[config.mk]
export PLATFORM = asap7
export DESIGN_NAME = fpga_config_loader_flat
export DESIGN_NICKNAME = d
export VERILOG_FILES = /design/src/rtl/fpga_config_loader_if.sv /design/src/rtl/fpga_config_loader.sv /design/src/flat_wrapper.sv
export SDC_FILE = /design/constraint.sdc
export NUM_CORES = 1
export LEC_CHECK = 0
export BUFFER_PORTS_ARGS = -buffer_cell BUFx3_ASAP7_75t_R
export CAP_MARGIN = 20
export CORE_MARGIN = 0.75
export CORE_UTILIZATION = 50
export CORNER = BC
export DETAILED_ROUTE_END_ITERATION = 8
export GPL_ROUTABILITY_DRIVEN = 0
export PLACE_DENSITY = 0.82
export SYNTH_ARGS = -nofsm -noshare
export SYNTH_HDL_FRONTEND = slang
export SYNTH_SLANG_ARGS = --single-unit
[constraint.sdc]
# times in ps, capacitances in fF
create_clock -name clock_i -period 375 [get_ports clock_i]
set_clock_uncertainty 5 [all_clocks]
set_input_delay 0 -clock clock_i [delete_from_list [all_inputs] [get_ports clock_i]]
set_output_delay 0 -clock clock_i [all_outputs]
set_load 3 [all_outputs]
[src/rtl/fpga_config_loader_if.sv]
// fpga_config_loader_if: configuration word stream from bitstream source to loader.
interface fpga_config_loader_if;
    logic [31:0] cfg_data;
    logic        cfg_valid;
    logic        cfg_ready;
    modport master (output cfg_data, output cfg_valid, input cfg_ready);
    modport slave (input cfg_data, input cfg_valid, output cfg_ready);
endinterface

[src/rtl/fpga_config_loader.sv]
// fpga_config_loader: streams LUT tables, switch-box words and packed LUT bit32 into the fabric.
// LUT words are buffered because their bit 32 arrives in the final word.
module fpga_config_loader #(
    parameter int N_LUT = 8,
    parameter int N_SB  = 7,
    parameter int IDX_W = 4
) (
    input  logic                   clock_i,
    input  logic                   reset_i,
    input  logic                   start_i,
    input  logic                   abort_i,
    fpga_config_loader_if.slave    cfg,
    output logic                   lut_we_o,
    output logic [IDX_W-1:0]       lut_sel_o,
    output logic [32:0]            lut_data_o,
    output logic                   sb_we_o,
    output logic [IDX_W-1:0]       sb_sel_o,
    output logic [31:0]            sb_data_o,
    output logic                   busy_o,
    output logic                   done_o,
    output logic                   fabric_en_o
);
    localparam int N_WORDS = N_LUT + N_SB + 1;
    localparam int CNT_W   = $clog2(N_WORDS + 1);
    localparam int BUF_W   = $clog2(N_LUT);

    typedef enum logic [1:0] {IDLE, LOAD, COMMIT} state_t;

    state_t           state_q;
    logic [CNT_W-1:0] cnt_q;
    logic             ready_q;
    logic             lut_we_q;
    logic [IDX_W-1:0] lut_sel_q;
    logic [32:0]      lut_data_q;
    logic             sb_we_q;
    logic [IDX_W-1:0] sb_sel_q;
    logic [31:0]      sb_data_q;
    logic             busy_q;
    logic             done_q;
    logic             fabric_en_q;
    logic [31:0]      bit32_q;
    logic [31:0]      lut_buf_q [N_LUT];
    logic             accept;
    logic [IDX_W-1:0] sel_d;

    assign accept = (state_q == LOAD) && ready_q && cfg.cfg_valid;
    assign sel_d  = lut_sel_q + IDX_W'(1);

    // Table storage has no reset; contents are only read after a full load.
    always_ff @(posedge clock_i) begin
        if (accept && !abort_i && cnt_q < CNT_W'(N_LUT))
            lut_buf_q[cnt_q[BUF_W-1:0]] <= cfg.cfg_data;
    end

    always_ff @(posedge clock_i or posedge reset_i) begin
        if (reset_i) begin
            state_q     <= IDLE;
            cnt_q       <= '0;
            ready_q     <= 1'b0;
            lut_we_q    <= 1'b0;
            lut_sel_q   <= '0;
            lut_data_q  <= '0;
            sb_we_q     <= 1'b0;
            sb_sel_q    <= '0;
            sb_data_q   <= '0;
            busy_q      <= 1'b0;
            done_q      <= 1'b0;
            fabric_en_q <= 1'b0;
            bit32_q     <= '0;
        end else begin
            sb_we_q <= 1'b0;
            done_q  <= 1'b0;
            if (abort_i) begin
                state_q     <= IDLE;
                ready_q     <= 1'b0;
                lut_we_q    <= 1'b0;
                busy_q      <= 1'b0;
                fabric_en_q <= 1'b0;
            end else begin
                case (state_q)
                    IDLE: if (start_i) begin
                        state_q     <= LOAD;
                        cnt_q       <= '0;
                        ready_q     <= 1'b1;
                        busy_q      <= 1'b1;
                        fabric_en_q <= 1'b0;
                    end
                    LOAD: if (accept) begin
                        cnt_q <= cnt_q + CNT_W'(1);
                        if (cnt_q >= CNT_W'(N_LUT) && cnt_q < CNT_W'(N_LUT + N_SB)) begin
                            sb_we_q   <= 1'b1;
                            sb_sel_q  <= IDX_W'(cnt_q - CNT_W'(N_LUT));
                            sb_data_q <= cfg.cfg_data;
                        end else if (cnt_q == CNT_W'(N_WORDS - 1)) begin
                            // Bit-reversed so LUT j finds its bit32 at index j.
                            bit32_q    <= {<<{cfg.cfg_data}};
                            state_q    <= COMMIT;
                            ready_q    <= 1'b0;
                            lut_we_q   <= 1'b1;
                            lut_sel_q  <= '0;
                            lut_data_q <= {cfg.cfg_data[31], lut_buf_q[0]};
                        end
                    end
                    COMMIT: if (lut_sel_q == IDX_W'(N_LUT - 1)) begin
                        state_q     <= IDLE;
                        lut_we_q    <= 1'b0;
                        done_q      <= 1'b1;
                        fabric_en_q <= 1'b1;
                        busy_q      <= 1'b0;
                    end else begin
                        lut_sel_q  <= sel_d;
                        lut_data_q <= {bit32_q[5'(sel_d)], lut_buf_q[sel_d[BUF_W-1:0]]};
                    end
                    default: state_q <= IDLE;
                endcase
            end
        end
    end

    assign cfg.cfg_ready = ready_q;
    assign lut_we_o      = lut_we_q;
    assign lut_sel_o     = lut_sel_q;
    assign lut_data_o    = lut_data_q;
    assign sb_we_o       = sb_we_q;
    assign sb_sel_o      = sb_sel_q;
    assign sb_data_o     = sb_data_q;
    assign busy_o        = busy_q;
    assign done_o        = done_q;
    assign fabric_en_o   = fabric_en_q;
endmodule
[src/flat_wrapper.sv]
// flat-port wrapper written by rule: the top's interface ports become plain ports
module fpga_config_loader_flat 
#(
    parameter int N_LUT = 8,
    parameter int N_SB  = 7,
    parameter int IDX_W = 4
)
  (clock_i, reset_i, start_i, abort_i, lut_we_o, lut_sel_o, lut_data_o, sb_we_o, sb_sel_o, sb_data_o, busy_o, done_o, fabric_en_o, cfg_cfg_data, cfg_cfg_valid, cfg_cfg_ready);
  fpga_config_loader_if cfg_i ();
  input  logic clock_i;
  input  logic reset_i;
  input  logic start_i;
  input  logic abort_i;
  output logic lut_we_o;
  output logic [IDX_W-1:0] lut_sel_o;
  output logic [32:0] lut_data_o;
  output logic sb_we_o;
  output logic [IDX_W-1:0] sb_sel_o;
  output logic [31:0] sb_data_o;
  output logic busy_o;
  output logic done_o;
  output logic fabric_en_o;
  input wire logic [$bits(cfg_i.cfg_data)-1:0] cfg_cfg_data;
  input wire logic [$bits(cfg_i.cfg_valid)-1:0] cfg_cfg_valid;
  output wire logic [$bits(cfg_i.cfg_ready)-1:0] cfg_cfg_ready;
  assign cfg_i.cfg_data = cfg_cfg_data;
  assign cfg_i.cfg_valid = cfg_cfg_valid;
  assign cfg_cfg_ready = cfg_i.cfg_ready;
  fpga_config_loader #(.N_LUT(N_LUT), .N_SB(N_SB), .IDX_W(IDX_W)) u_core (.clock_i(clock_i), .reset_i(reset_i), .start_i(start_i), .abort_i(abort_i), .cfg(cfg_i), .lut_we_o(lut_we_o), .lut_sel_o(lut_sel_o), .lut_data_o(lut_data_o), .sb_we_o(sb_we_o), .sb_sel_o(sb_sel_o), .sb_data_o(sb_data_o), .busy_o(busy_o), .done_o(done_o), .fabric_en_o(fabric_en_o));
endmodule
# ---- Word level (Yosys, flattened, before mapping)
# Memories as Yosys holds them, arrays and structs flattened.
# Cells that the tools add are included.
# Widths: inputs -> output; s select.
dict set report classes {
  addsub 3
  order_cmp 4
  n_eq_ne 14
  mux 49
  bitwise_logic 2
  reduce_logical 20
}
# op n
set op_table {}
lappend op_table {{$mux 33} 4}
lappend op_table {{$pmux 33 s2} 1}
lappend op_table {{$mux 1} 24}
lappend op_table {{$reduce_and 5->1} 4}
lappend op_table {{$mux 4} 4}
lappend op_table {{$mux 2} 6}
lappend op_table {{$lt 5x4->1 const B} 2}
lappend op_table {{$mux 5} 2}
lappend op_table {{$pmux 5 s2} 1}
lappend op_table {{$ne 3x3->1 const B} 3}
lappend op_table {{$reduce_bool 3->1} 3}
lappend op_table {{$ne 2x2->1 const B} 4}
lappend op_table {{$pmux 1 s2} 4}
lappend op_table {{$pmux 4 s2} 1}
lappend op_table {{$reduce_and 4->1} 2}
lappend op_table {{$lt 4x6->1 const B} 1}
lappend op_table {{$ne 3x2->1 const B} 2}
lappend op_table {{$pmux 2 s3} 1}
lappend op_table {{$reduce_and 6->1} 1}
lappend op_table {{$add 5x1->5 const B} 1}
lappend op_table {{$eq 5x4->1 const B} 1}
lappend op_table {{$ge 5x4->1 const B} 1}
lappend op_table {{$logic_and 1x1->1} 5}
lappend op_table {{$add 4x1->4 const B} 1}
lappend op_table {{11 further kinds} 13}
dict set report word_totals {
  register_bits 102
  ramBits 256
  input_bits 37
  out_inout_bits 79
  word_cells 106
  memories 1
}
# name words width read_ports rd_clocked_by_memory_dff wr line
set mem_list {}
lappend mem_list {u_core.lut_buf_q 8 32 2 0 1 fpga_config_loader.sv:42} ;# logic [31:0] lut_buf_q [N_LUT];

# ---- Longest topological paths before layout
# Gate-level depths: netlist of the first run.
dict set report depth {
  depth_word 7
  mapped_depth 9
  ltp_nobuf 6
}

# ---- Worst setup path after synthesis of the first run
# Ideal clock, no wire load.
dict set report synth_timing {
  path_kind {register to register}
  from {register u_core.state_q[1]}
  to {memory u_core.lut_buf_q[0][9]}
  setup_time_ps 15.1
  t_arrival_ps 215.9
  required_ps 354.9
  slack_ps 139.1
  stages_incl_launch_ff 10
  n_path_buf 4
  period_less_slack_ps 235.9
  cell_sequence {DFFASRHQNx1 BUFx6f INVx4 OR5x1 BUFx6f OR5x1 BUFx6f BUFx12f NAND2x1 OA21x2}
}
dict set report synth_between {
  elab_chain_cells 7
}
# item line
set synth_lines {}
lappend synth_lines {{start, declared} fpga_config_loader.sv:29} ;# state_t state_q;
lappend synth_lines {{start signal, assigned} fpga_config_loader.sv:57} ;# state_q <= IDLE;
lappend synth_lines {{start signal, assigned} fpga_config_loader.sv:74} ;# state_q <= IDLE;
lappend synth_lines {{start signal, assigned} fpga_config_loader.sv:82} ;# state_q <= LOAD;
lappend synth_lines {{$eq 2x1->1} fpga_config_loader.sv:46} ;# assign accept = (state_q == LOAD) && ready_q && cfg.cfg_valid;
lappend synth_lines {{$logic_and 1x1->1 (2 in series)} fpga_config_loader.sv:46}
lappend synth_lines {{$logic_and 1x1->1 (2 in series)} fpga_config_loader.sv:51} ;# if (accept && !abort_i && cnt_q < CNT_W'(N_LUT))
lappend synth_lines {{$mux 1} fpga_config_loader.sv:51}
lappend synth_lines {{$mux 1 (not written as such)} fpga_config_loader.sv:52} ;# lut_buf_q[cnt_q[BUF_W-1:0]] <= cfg.cfg_data;
lappend synth_lines {{end, declared} fpga_config_loader.sv:42}
# Every way passes these cells.

# ---- Worst setup path after layout of the first run
dict set report layout_timing {
  from {register u_core.state_q[1]}
  to {register u_core.sb_data_q[14], in the netlist u_core.sb_data_o[14]}
}
dict set report layout_between {
  elab_chain_cells 4
}
# item line
set layout_lines {}
lappend layout_lines {{$eq 2x1->1 *} {fpga_config_loader.sv:46, fpga_config_loader.sv:80}}
lappend layout_lines {{$logic_and 1x1->1 (2 in series)} fpga_config_loader.sv:46}
lappend layout_lines {{$reduce_and 4->1 (no source line) *} n/a}
lappend layout_lines {{end signal, assigned} fpga_config_loader.sv:93} ;# sb_data_q <= cfg.cfg_data;
lappend layout_lines {{end, declared} fpga_config_loader.sv:37} ;# logic [31:0] sb_data_q;
# Mark *: on every way between the ends. The rest lies on a longest branch, timed or not.
# A chain may end at the register's enable or synchronous reset.

==> qor.yml, run 1 <==
status: "finished, final reports clean"
cap_violations: 0
core.rowCount: 81
critical_path_class: "flop to flop"
wl_m4_um: 662
swShare_pct: 31.3
htreeDepth: 1
start_util_pct: 50.4
first_global_vias: 15400
mostFrequentLayoutCells: "343 x OA21x2, 307 x NAND2x1, 256 x DFFHQNx1, 207 x BUFx2, 143 x INVx1"
worstMarginPinSlew_ps: 141
num_vias: 17200
yosysSeqAreaShare_pct: 46.8
fin_setup_tns_ps: 0
p_seq_share_pct: 42.2
diodes: 0
yosysWarnings: 1
clock_sinks: 358
cts_tree: "built"
yosysUniqueCellTypes: 38
max_clock_freq_mhz: 3080
leakagePower_uw: 0.168
cts-resized-gates: 0
grt_pass1_wl_mm: 8.24
cp_max_fo: 16
synth_area_um2: 242
worst_setup_path_end_kind: "flop"
post_drt_via_cell_ratio: 7.79
seq_area_um2: 113
holdWs_ps: 2.79
min_period_over_period_pct: 86.5
power_uw: 5040
drive_above_1_share_pct: 43.2
firstDrtPassIters: 4
die-area_um2: 553
final-hold-violation-count: 0
final.min_clock_period_ps: 324
p_per_area_nw_per_um2: 18500
slew_violations: 0
irDropWorstVdd_uv: 10200
combPwrFrac_pct: 37.4
num_io_pins: 116
first_iter_violations: 327
nets: 2069
setup_viol: 0
arrival_ps: 371
ant_nets: 0
drc: 0
final_common_cell: "OA21x2"
wl_per_cell_um: 2.45
wirelength_mm: 5.40
synth_seq_cells: 358
port_buffers: 115
cp.required_ps: 422
min_path_type: "input pin to flop"
grt_util_m2_pct: 28.3
clkTransAtPathRegs_ps: 14
r2r_setup_slack_ps: 51
insertion_delay_ps: 68
route.layer.m2.wl_mm: 1.97
p_sw_uw: 1580
grt_usage_pct: 11.5
core_um2: 481
hpwl_mm: 3.26
die_h_um: 23.5
syn_inst: 1713
fill_cells: 2322
top_usage_layer: "M2"
rsz0062_at_grt: "false"
p_int_uw: 3470
use_m3_pct: 23.9
avgSynthCellArea_um2: 0.141
clockPowerShare_pct: 20.5
multi_input_area_um2: 107
m3_length_mm: 2.65
post-cts-setup-buffers: 0
grt_max_degree: 65
syn_to_final_growth_pct: 12.6
fp.dieW_um: 23.5
clock_path_buffers: 3
max-slew-margin-rel_pct: 55.8
cts_buffers: 19
grtUsagem4_pct: 1.93
clockRootBuffer: "BUFx8"
grt_overflow: 0
setup.worst_path.start_class: "flop"
-- cells by family after synthesis --
family,count (synthesis),share of synthesized area [%]
flip-flops,358,46.8
other,1,0.0181
AO/OA/AOI/OAI,580,26.9
AND/OR/NAND/NOR,468,17.2
XOR/XNOR,2,0.132
buffers and inverters,304,8.96
-- worst max-delay path: stages (launching register included) --
cell and delay [ps]:
DFFASRHQNx1 66, INVx4 15, OR5x1 58, OR4x1 54, INVx1 44, BUFx3 33, OA21x2 22
-- power groups by stage --
stage	combinational [µW]	sequential [µW]	clock (µW)
finish	1890	2130	1030
global route	1960	2140	1070
CTS	1880	2130	1030
detailed placement	1820	2170	0
global placement	1800	2170	0
floorplan	1500	2130	0
-- per-layer routing --
layer	part of all wire, %	up-vias
M7	0	-
M6	0.093	0
M5	2.1	6
M4	12	126
M3	49	1268
M2	37	9509
M1	-	6272
-- path summary, 6_finish.rpt --
| check | from | end | cells past startpoint |
|---|---|---|---|
| setup / recovery | u_core.state_q[1] | u_core.sb_data_o[14] | 6 |
| hold / removal | cfg_cfg_data[13] | u_core.lut_buf_q[5][13] | 6 |
| setup reg to reg | u_core.state_q[1] | u_core.sb_data_o[14] | 6 |
| hold reg to reg | u_core.lut_sel_o[3] | u_core.lut_sel_o[3] | 1 |
| max in group asynchronous | reset_i | u_core.sb_data_o[28] | 7 |
| min in group asynchronous | reset_i | u_core.lut_data_o[2] | 7 |
-- Yosys cell counts --
master	instances	area, µm²
TIEHIx1	1	0.0437
BUFx12f	15	3.94
AOI21x1	5	0.583
NAND2x1	307	26.9
NOR2x1	8	0.700
BUFx6f	7	1.02
AO222x2	5	0.875
OR5x1	9	1.05
AND3x1	10	0.875
INVx4	1	0.0875
AO32x1	5	0.583
OA222x2	1	0.175
DFFHQNx1	256	74.6
OAI21x1	5	0.583
AOI22x1	6	0.875
BUFx2	111	8.09
OA211x2	30	3.50
NOR3x1	1	0.160
AO21x1	65	5.69
BUFx3	26	2.27
AND4x1	12	1.22
AO31x2	1	0.233
OR4x1	8	0.816
OR3x1	18	1.57
OA31x2	5	1.09
INVx1	144	6.30
AND2x2	33	2.89
AOI221x1	13	2.65
AOI211x1	2	0.350
DFFASRHQNx1	102	38.7
AO22x1	49	6.43
AO221x1	23	3.35
OAI22x1	19	2.77
OR2x2	61	5.34
OA21x2	343	35.0
NAND3x1	1	0.160
OA22x2	3	0.437
XNOR2x2	2	0.321
-- what timing repair did --
| item | 4_1_cts | 5_1_grt |
|---|---|---|
| hold buffers | 204 | 1 |
| endpoints found under the setup margin | 0 | 0 |
| endpoints found under the hold margin | 362 | 3 |
-- final cells by class --
cell class                      instances  area share, %
Timing Repair Buffer                  356           10.6
Tie cell                              102           1.64
Clock inverter                          5          0.155
Tap cell                              162           1.73
Multi-Input combinational cell       1050           39.3
Inverter                              145           2.35
Clock buffer                           28           2.60
Sequential cell                       358           41.6
-- per-stage QoR --
| stage | instance area (µm²) | setup WS, ps | std cells | utilization (%) |
|---|---|---|---|---|
| finish | 273 | 50.5 | 2206 | 56.7 |
| global route | 273 | 49.2 | 2206 | 56.7 |
| CTS | 273 | 61.7 | 2205 | 56.7 |
| detailed placement | 250 | 65.3 | 1968 | 52.1 |
| global placement | 250 | 69.3 | 1968 | 52.1 |
| floorplan | 247 | 139 | 1814 | - |
-- registers in the layout, summed over array words and instances, names as in the netlist, 2 cells and up --
signal / flops
u_core.bit32_q: 16
u_core.cnt_q: 5
u_core.lut_buf_q: 256
u_core.lut_data_o: 33
u_core.lut_sel_o: 4
u_core.sb_data_o: 32
u_core.sb_sel_o: 4
u_core.state_q: 2
(Power assumes the default switching activity.)
==> run 2: changes to the inputs <==
CORE_ASPECT_RATIO = 1.25   (was default)
clock period = 300 ps   (was 375 ps; I/O delays follow)
==> run 2 against run 1 <==
  * Combinational power rose by 26%
  * Critical endpoint is now u_core.lut_buf_q[0][20]
  * Wire length down 2.0%
  * Sequential power grew 24%
  * Global-route usage fell by 0.12 points
  * Setup slack worse by 27 ps
  * Non-clock buffer count up 13
  * Clock-buffer cell count shrank 3
  * Final area grew 0.87%
  * Hold slack worse by 2.1 ps
==> qor.yml, run 2 (synthesis gave the netlist of run 1 again) <==
cp_max_fo: 32
clockPowerShare_pct: 21.2
htreeDepth: 1
hpwl_mm: 3.33
grt_pass1_wl_mm: 8.13
crit_start: "u_core.state_q[0]"
setup.worst_path.start_class: "flop"
clockRootBuffer: "BUFx8"
critical_path_class: "flop to flop"
first_iter_violations: 355
worst_setup_path_end_kind: "flop"
irDropWorstVdd_uv: 7660
r2r_cells: 6
cts_tree: "built"
max_clock_freq_mhz: 3610
rsz0062_at_grt: "false"
clock_path_buffers: 3
swShare_pct: 31.3
holdWs_ps: 0.678
die-area_um2: 553
slew_violations: 0
drive_above_1_share_pct: 43.6
endpoint: "u_core.lut_buf_q[0][20]"
post_dp_cell_area_um2: 252
clkTransAtPathRegs_ps: 22
diodes: 0
p_int_uw: 4380
wirelength_mm: 5.29
min_period_over_period_pct: 92.3
p_sw_uw: 2000
final_common_cell: "OA21x2"
mostFrequentLayoutCells: "343 x OA21x2, 307 x NAND2x1, 256 x DFFHQNx1, 203 x BUFx2, 152 x BUFx3"
r2r_setup_slack_ps: 23
num_vias: 16900
design_area_um2: 275
p_per_area_nw_per_um2: 23200
start_util_pct: 50.7
port_buffers: 115
syn_to_final_growth_pct: 13.6
num_io_pins: 116
p_seq_share_pct: 41.5
clock_sinks: 358
largest_register_ffs: 256
rr_endpoint: "u_core.lut_buf_q[0][20]"
core.rowCount: 90
leakagePower_uw: 0.170
grt_usage_pct: 11.3
dp_cells: 2002
fin_setup_tns_ps: 0
first_global_vias: 15400
die_h_um: 26.1
status: "finished, final reports clean"
wl_per_cell_um: 2.37
final-hold-violation-count: 0
drc: 0
insertion_delay_ps: 71
cts_buffers: 19
combPwrFrac_pct: 37.3
setup_viol: 0
ant_nets: 0
nets: 2082
grt_max_degree: 51
fp.dieW_um: 21.2
post_drt_via_cell_ratio: 7.53
grt_overflow: 0
cap_violations: 0
cts-resized-gates: 0
max-slew-margin-rel_pct: 64.9
cp.required_ps: 358
whs_path_depth: 6
core_um2: 478
worstMarginPinSlew_ps: 112
final.min_clock_period_ps: 277
min_path_type: "input pin to flop"
power_uw: 6380
reg2reg_from: "u_core.state_q[0]"
arrival_ps: 335
firstDrtPassIters: 4
fin_cells: 2237
run 2: cell count changes in the layout (fill, tap and decap cells not counted), sizes merged:
cell and delta:
BUF +10, INV +2, CKINVDC +1
run 2: through the flow:
step	utilization [%]	setup WS [ps]
after detailed placement	52.8	39.2
after floorplan	-	64.1
after global placement	52.8	41.8
final	57.6	23.1
after global routing	57.6	20.7
after CTS	57.6	37.7
run 2: metal layers:
metal / wire length, µm / GRT usage [%]
M4: 485 / 1.53
M2: 1870 / 25.2
M7: 0 / 0
M6: 0 / 0
M5: 122 / 1.93
M3: 2820 / 25.9
run 2: repair_timing:
item,in CTS,in global routing
setup buffers,0,0
hold endpoints to repair,381,0
hold buffers,202,0
endpoints found under the setup margin,0,0
run 2: worst max-delay path, cell delays in order (launching register included):
cell and delay [ps]:
DFFASRHQNx1 57, OR5x1 53, OR5x2 62, BUFx6f 27, NAND2x1 16, OA21x2 17, BUFx2 13
run 2: worst min-delay path by stage:
| stage | slack (ps) | end | from |
|---|---|---|---|
| after floorplan | 7 | u_core.busy_o | abort_i |
| after global placement | 11 | u_core.busy_o | abort_i |
| after detailed placement | 11 | u_core.busy_o | abort_i |
| after CTS | 0.3 | u_core.lut_buf_q[7][31] | cfg_cfg_data[31] |
| after global routing | 0.2 | u_core.lut_buf_q[3][9] | cfg_cfg_data[9] |
| final | 0.7 | u_core.lut_buf_q[1][20] | cfg_cfg_data[20] |
run 2: final cells by class:
| cell class | count | area, µm² |
|---|---|---|
| Clock inverter | 8 | 0.977 |
| Fill cell | 2324 | 203 |
| Sequential cell | 358 | 113 |
| Tap cell | 180 | 5.25 |
| Inverter | 145 | 6.40 |
| Clock buffer | 25 | 7.19 |
| Multi-Input combinational cell | 1050 | 107 |
| Timing Repair Buffer | 369 | 30.2 |
| Tie cell | 102 | 4.46 |
run 2: power groups by stage:
stage | combinational (µW) | clock, µW | sequential (µW)
after detailed placement | 2290 | 0 | 2700
after floorplan | 1880 | 0 | 2670
after global routing | 2470 | 1400 | 2660
after CTS | 2380 | 1350 | 2650
final | 2380 | 1350 | 2650
after global placement | 2270 | 0 | 2700
==> run 3: changes to the inputs <==
CORE_UTILIZATION = 45   (was 50)
GPL_ROUTABILITY_DRIVEN = default   (was 0)
PLACE_DENSITY = 0.76   (was 0.82)
==> run 3 against run 2 <==
  * Setup slack got worse by 11 ps
  * Via count increased by 0.43%
  * Maximum frequency decreased by 4.0%
  * Clock power is essentially flat
  * Wire length is 3.6% higher
  * Combinational power about the same
  * Final area rose by 0.36%
  * Sequential share of layout area fell by 0.15 points
  * Sequential cell count did not move
  * Die area is 10% higher
  * Sequential power about the same
  * Critical path depth is 1 higher
  * Largest cell class unchanged
==> qor.yml, run 3 (synthesis gave the netlist of run 1 again) <==
status: "finished, final reports clean"
reg2reg_from: "u_core.state_q[1]"
multi_input_area_um2: 107
cts_tree: "built"
nets: 2087
fp.dieW_um: 22.3
min_path_type: "input pin to flop"
clkTransAtPathRegs_ps: 17
cp.required_ps: 353
grt_max_degree: 65
min_period_over_period_pct: 96.1
max_clock_freq_mhz: 3470
firstDrtPassIters: 4
core_um2: 532
r2r_setup_slack_ps: 12
fin_setup_tns_ps: 0
worst_setup_path_end_kind: "flop"
clockRootBuffer: "BUFx8"
start_util_pct: 45.5
rsz0062_at_grt: "false"
die-area_um2: 611
cts-resized-gates: 0
setup_viol: 0
worstMarginPinSlew_ps: 209
num_io_pins: 116
grt_usage_pct: 10.6
irDropWorstVdd_uv: 7990
cap_violations: 0
cp_max_fo: 64
crit_path_cell_trace: "INVx4 > OR5x1 > OR5x2 > BUFx24 > NAND2x1 > OA21x2 > BUFx2"
num_vias: 16900
clock_sinks: 358
seq_area_um2: 113
core.rowCount: 95
hold_buffers: 207
hpwl_mm: 3.42
grt_pass1_wl_mm: 8.36
critical_path_class: "flop to flop"
grt_overflow: 0
post-cts-setup-buffers: 0
die_h_um: 27.4
final-hold-violation-count: 0
ant_nets: 0
wirelength_mm: 5.48
p_per_area_nw_per_um2: 23100
place.gp.congestion: 0.568
final_common_cell: "OA21x2"
whs_path_depth: 6
crit_start: "u_core.state_q[1]"
r2r_cells: 7
htreeDepth: 1
post_drt_via_cell_ratio: 7.52
setup.worst_path.start_class: "flop"
syn_to_final_growth_pct: 14.0
arrival_ps: 341
wl_per_cell_um: 2.43
final.min_clock_period_ps: 288
power_uw: 6390
critical_path.slowest_cell: "OR5x1"
fill_cells: 2615
cts_buffers: 18
first_global_vias: 15500
path_depth: 7
largest_register_ffs: 256
slew_violations: 0
clock_path_buffers: 3
diodes: 0
insertion_delay_ps: 69
critPathMaxStageDelay_ps: 57
drc: 0
holdCritStartpoint: "cfg_cfg_data[17]"
leakagePower_uw: 0.172
path_buf_inv: 3
mostFrequentLayoutCells: "343 x OA21x2, 307 x NAND2x1, 256 x DFFHQNx1, 207 x BUFx2, 150 x BUFx3"
critPathTopFamily: "simple AND/OR/NAND/NOR gates"
max-slew-margin-rel_pct: 34.6
drive_above_1_share_pct: 43.7
port_buffers: 115
final_util_pct: 51.9
first_iter_violations: 326
==> run 3: changes by cell type in the layout (fill, tap and decap cells not counted), sizes merged <==
cell,before,now
INV,152,149
BUF,394,403
CKINVDC,1,0
==> run 3: metal layers <==
metal  global-route usage, %  vias to the layer above  wire [µm]
M1                         -                     6308          -
M2                      24.6                     9513       2040
M3                      23.2                      991       2810
M4                      1.60                      112        523
M5                      1.65                        0        110
M6                         0                        0          0
M7                         0                        -          0
==> run 3: cell type report <==
cell class	count	share of cell area (%)
Sequential cell	358	41.1
Multi-Input combinational cell	1050	38.9
Timing Repair Buffer	375	11.3
Clock buffer	28	2.76
Inverter	145	2.32
Tap cell	190	2.01
Tie cell	102	1.62
Clock inverter	4	0.111
==> run 3: final timing paths <==
kind                                            to
max                        u_core.lut_buf_q[4][14]
min                             u_core.bit32_q[14]
max reg2reg                u_core.lut_buf_q[4][14]
min reg2reg                    u_core.lut_sel_o[3]
max in group asynchronous    u_core.lut_data_o[17]
min in group asynchronous      u_core.sb_data_o[1]
==> run 3: metrics by stage <==
stage	setup WS [ps]	hold slack (ps)	cells	instance area [µm²]
after CTS	26.3	0.0453	2252	276
final	11.6	3.77	2252	276
after global routing	1.50	0.0735	2252	276
after detailed placement	38.2	4.14	2013	253
after global placement	37.6	3.97	2013	253
after floorplan	64.1	6.61	1814	247
==> run 3: where the power goes <==
| group | switching, µW | internal (µW) |
|---|---|---|
| clock | 633 | 720 |
| sequential | 273 | 2380 |
| combinational | 1080 | 1300 |
| total | 1980 | 4410 |
==> run 3: worst reg2reg max path: stages, from the launching register on <==
cell,delay [ps]
DFFASRHQNx1,51
INVx4,13
OR5x1,57
OR5x2,51
BUFx24,26
NAND2x1,44
OA21x2,18
BUFx2,13
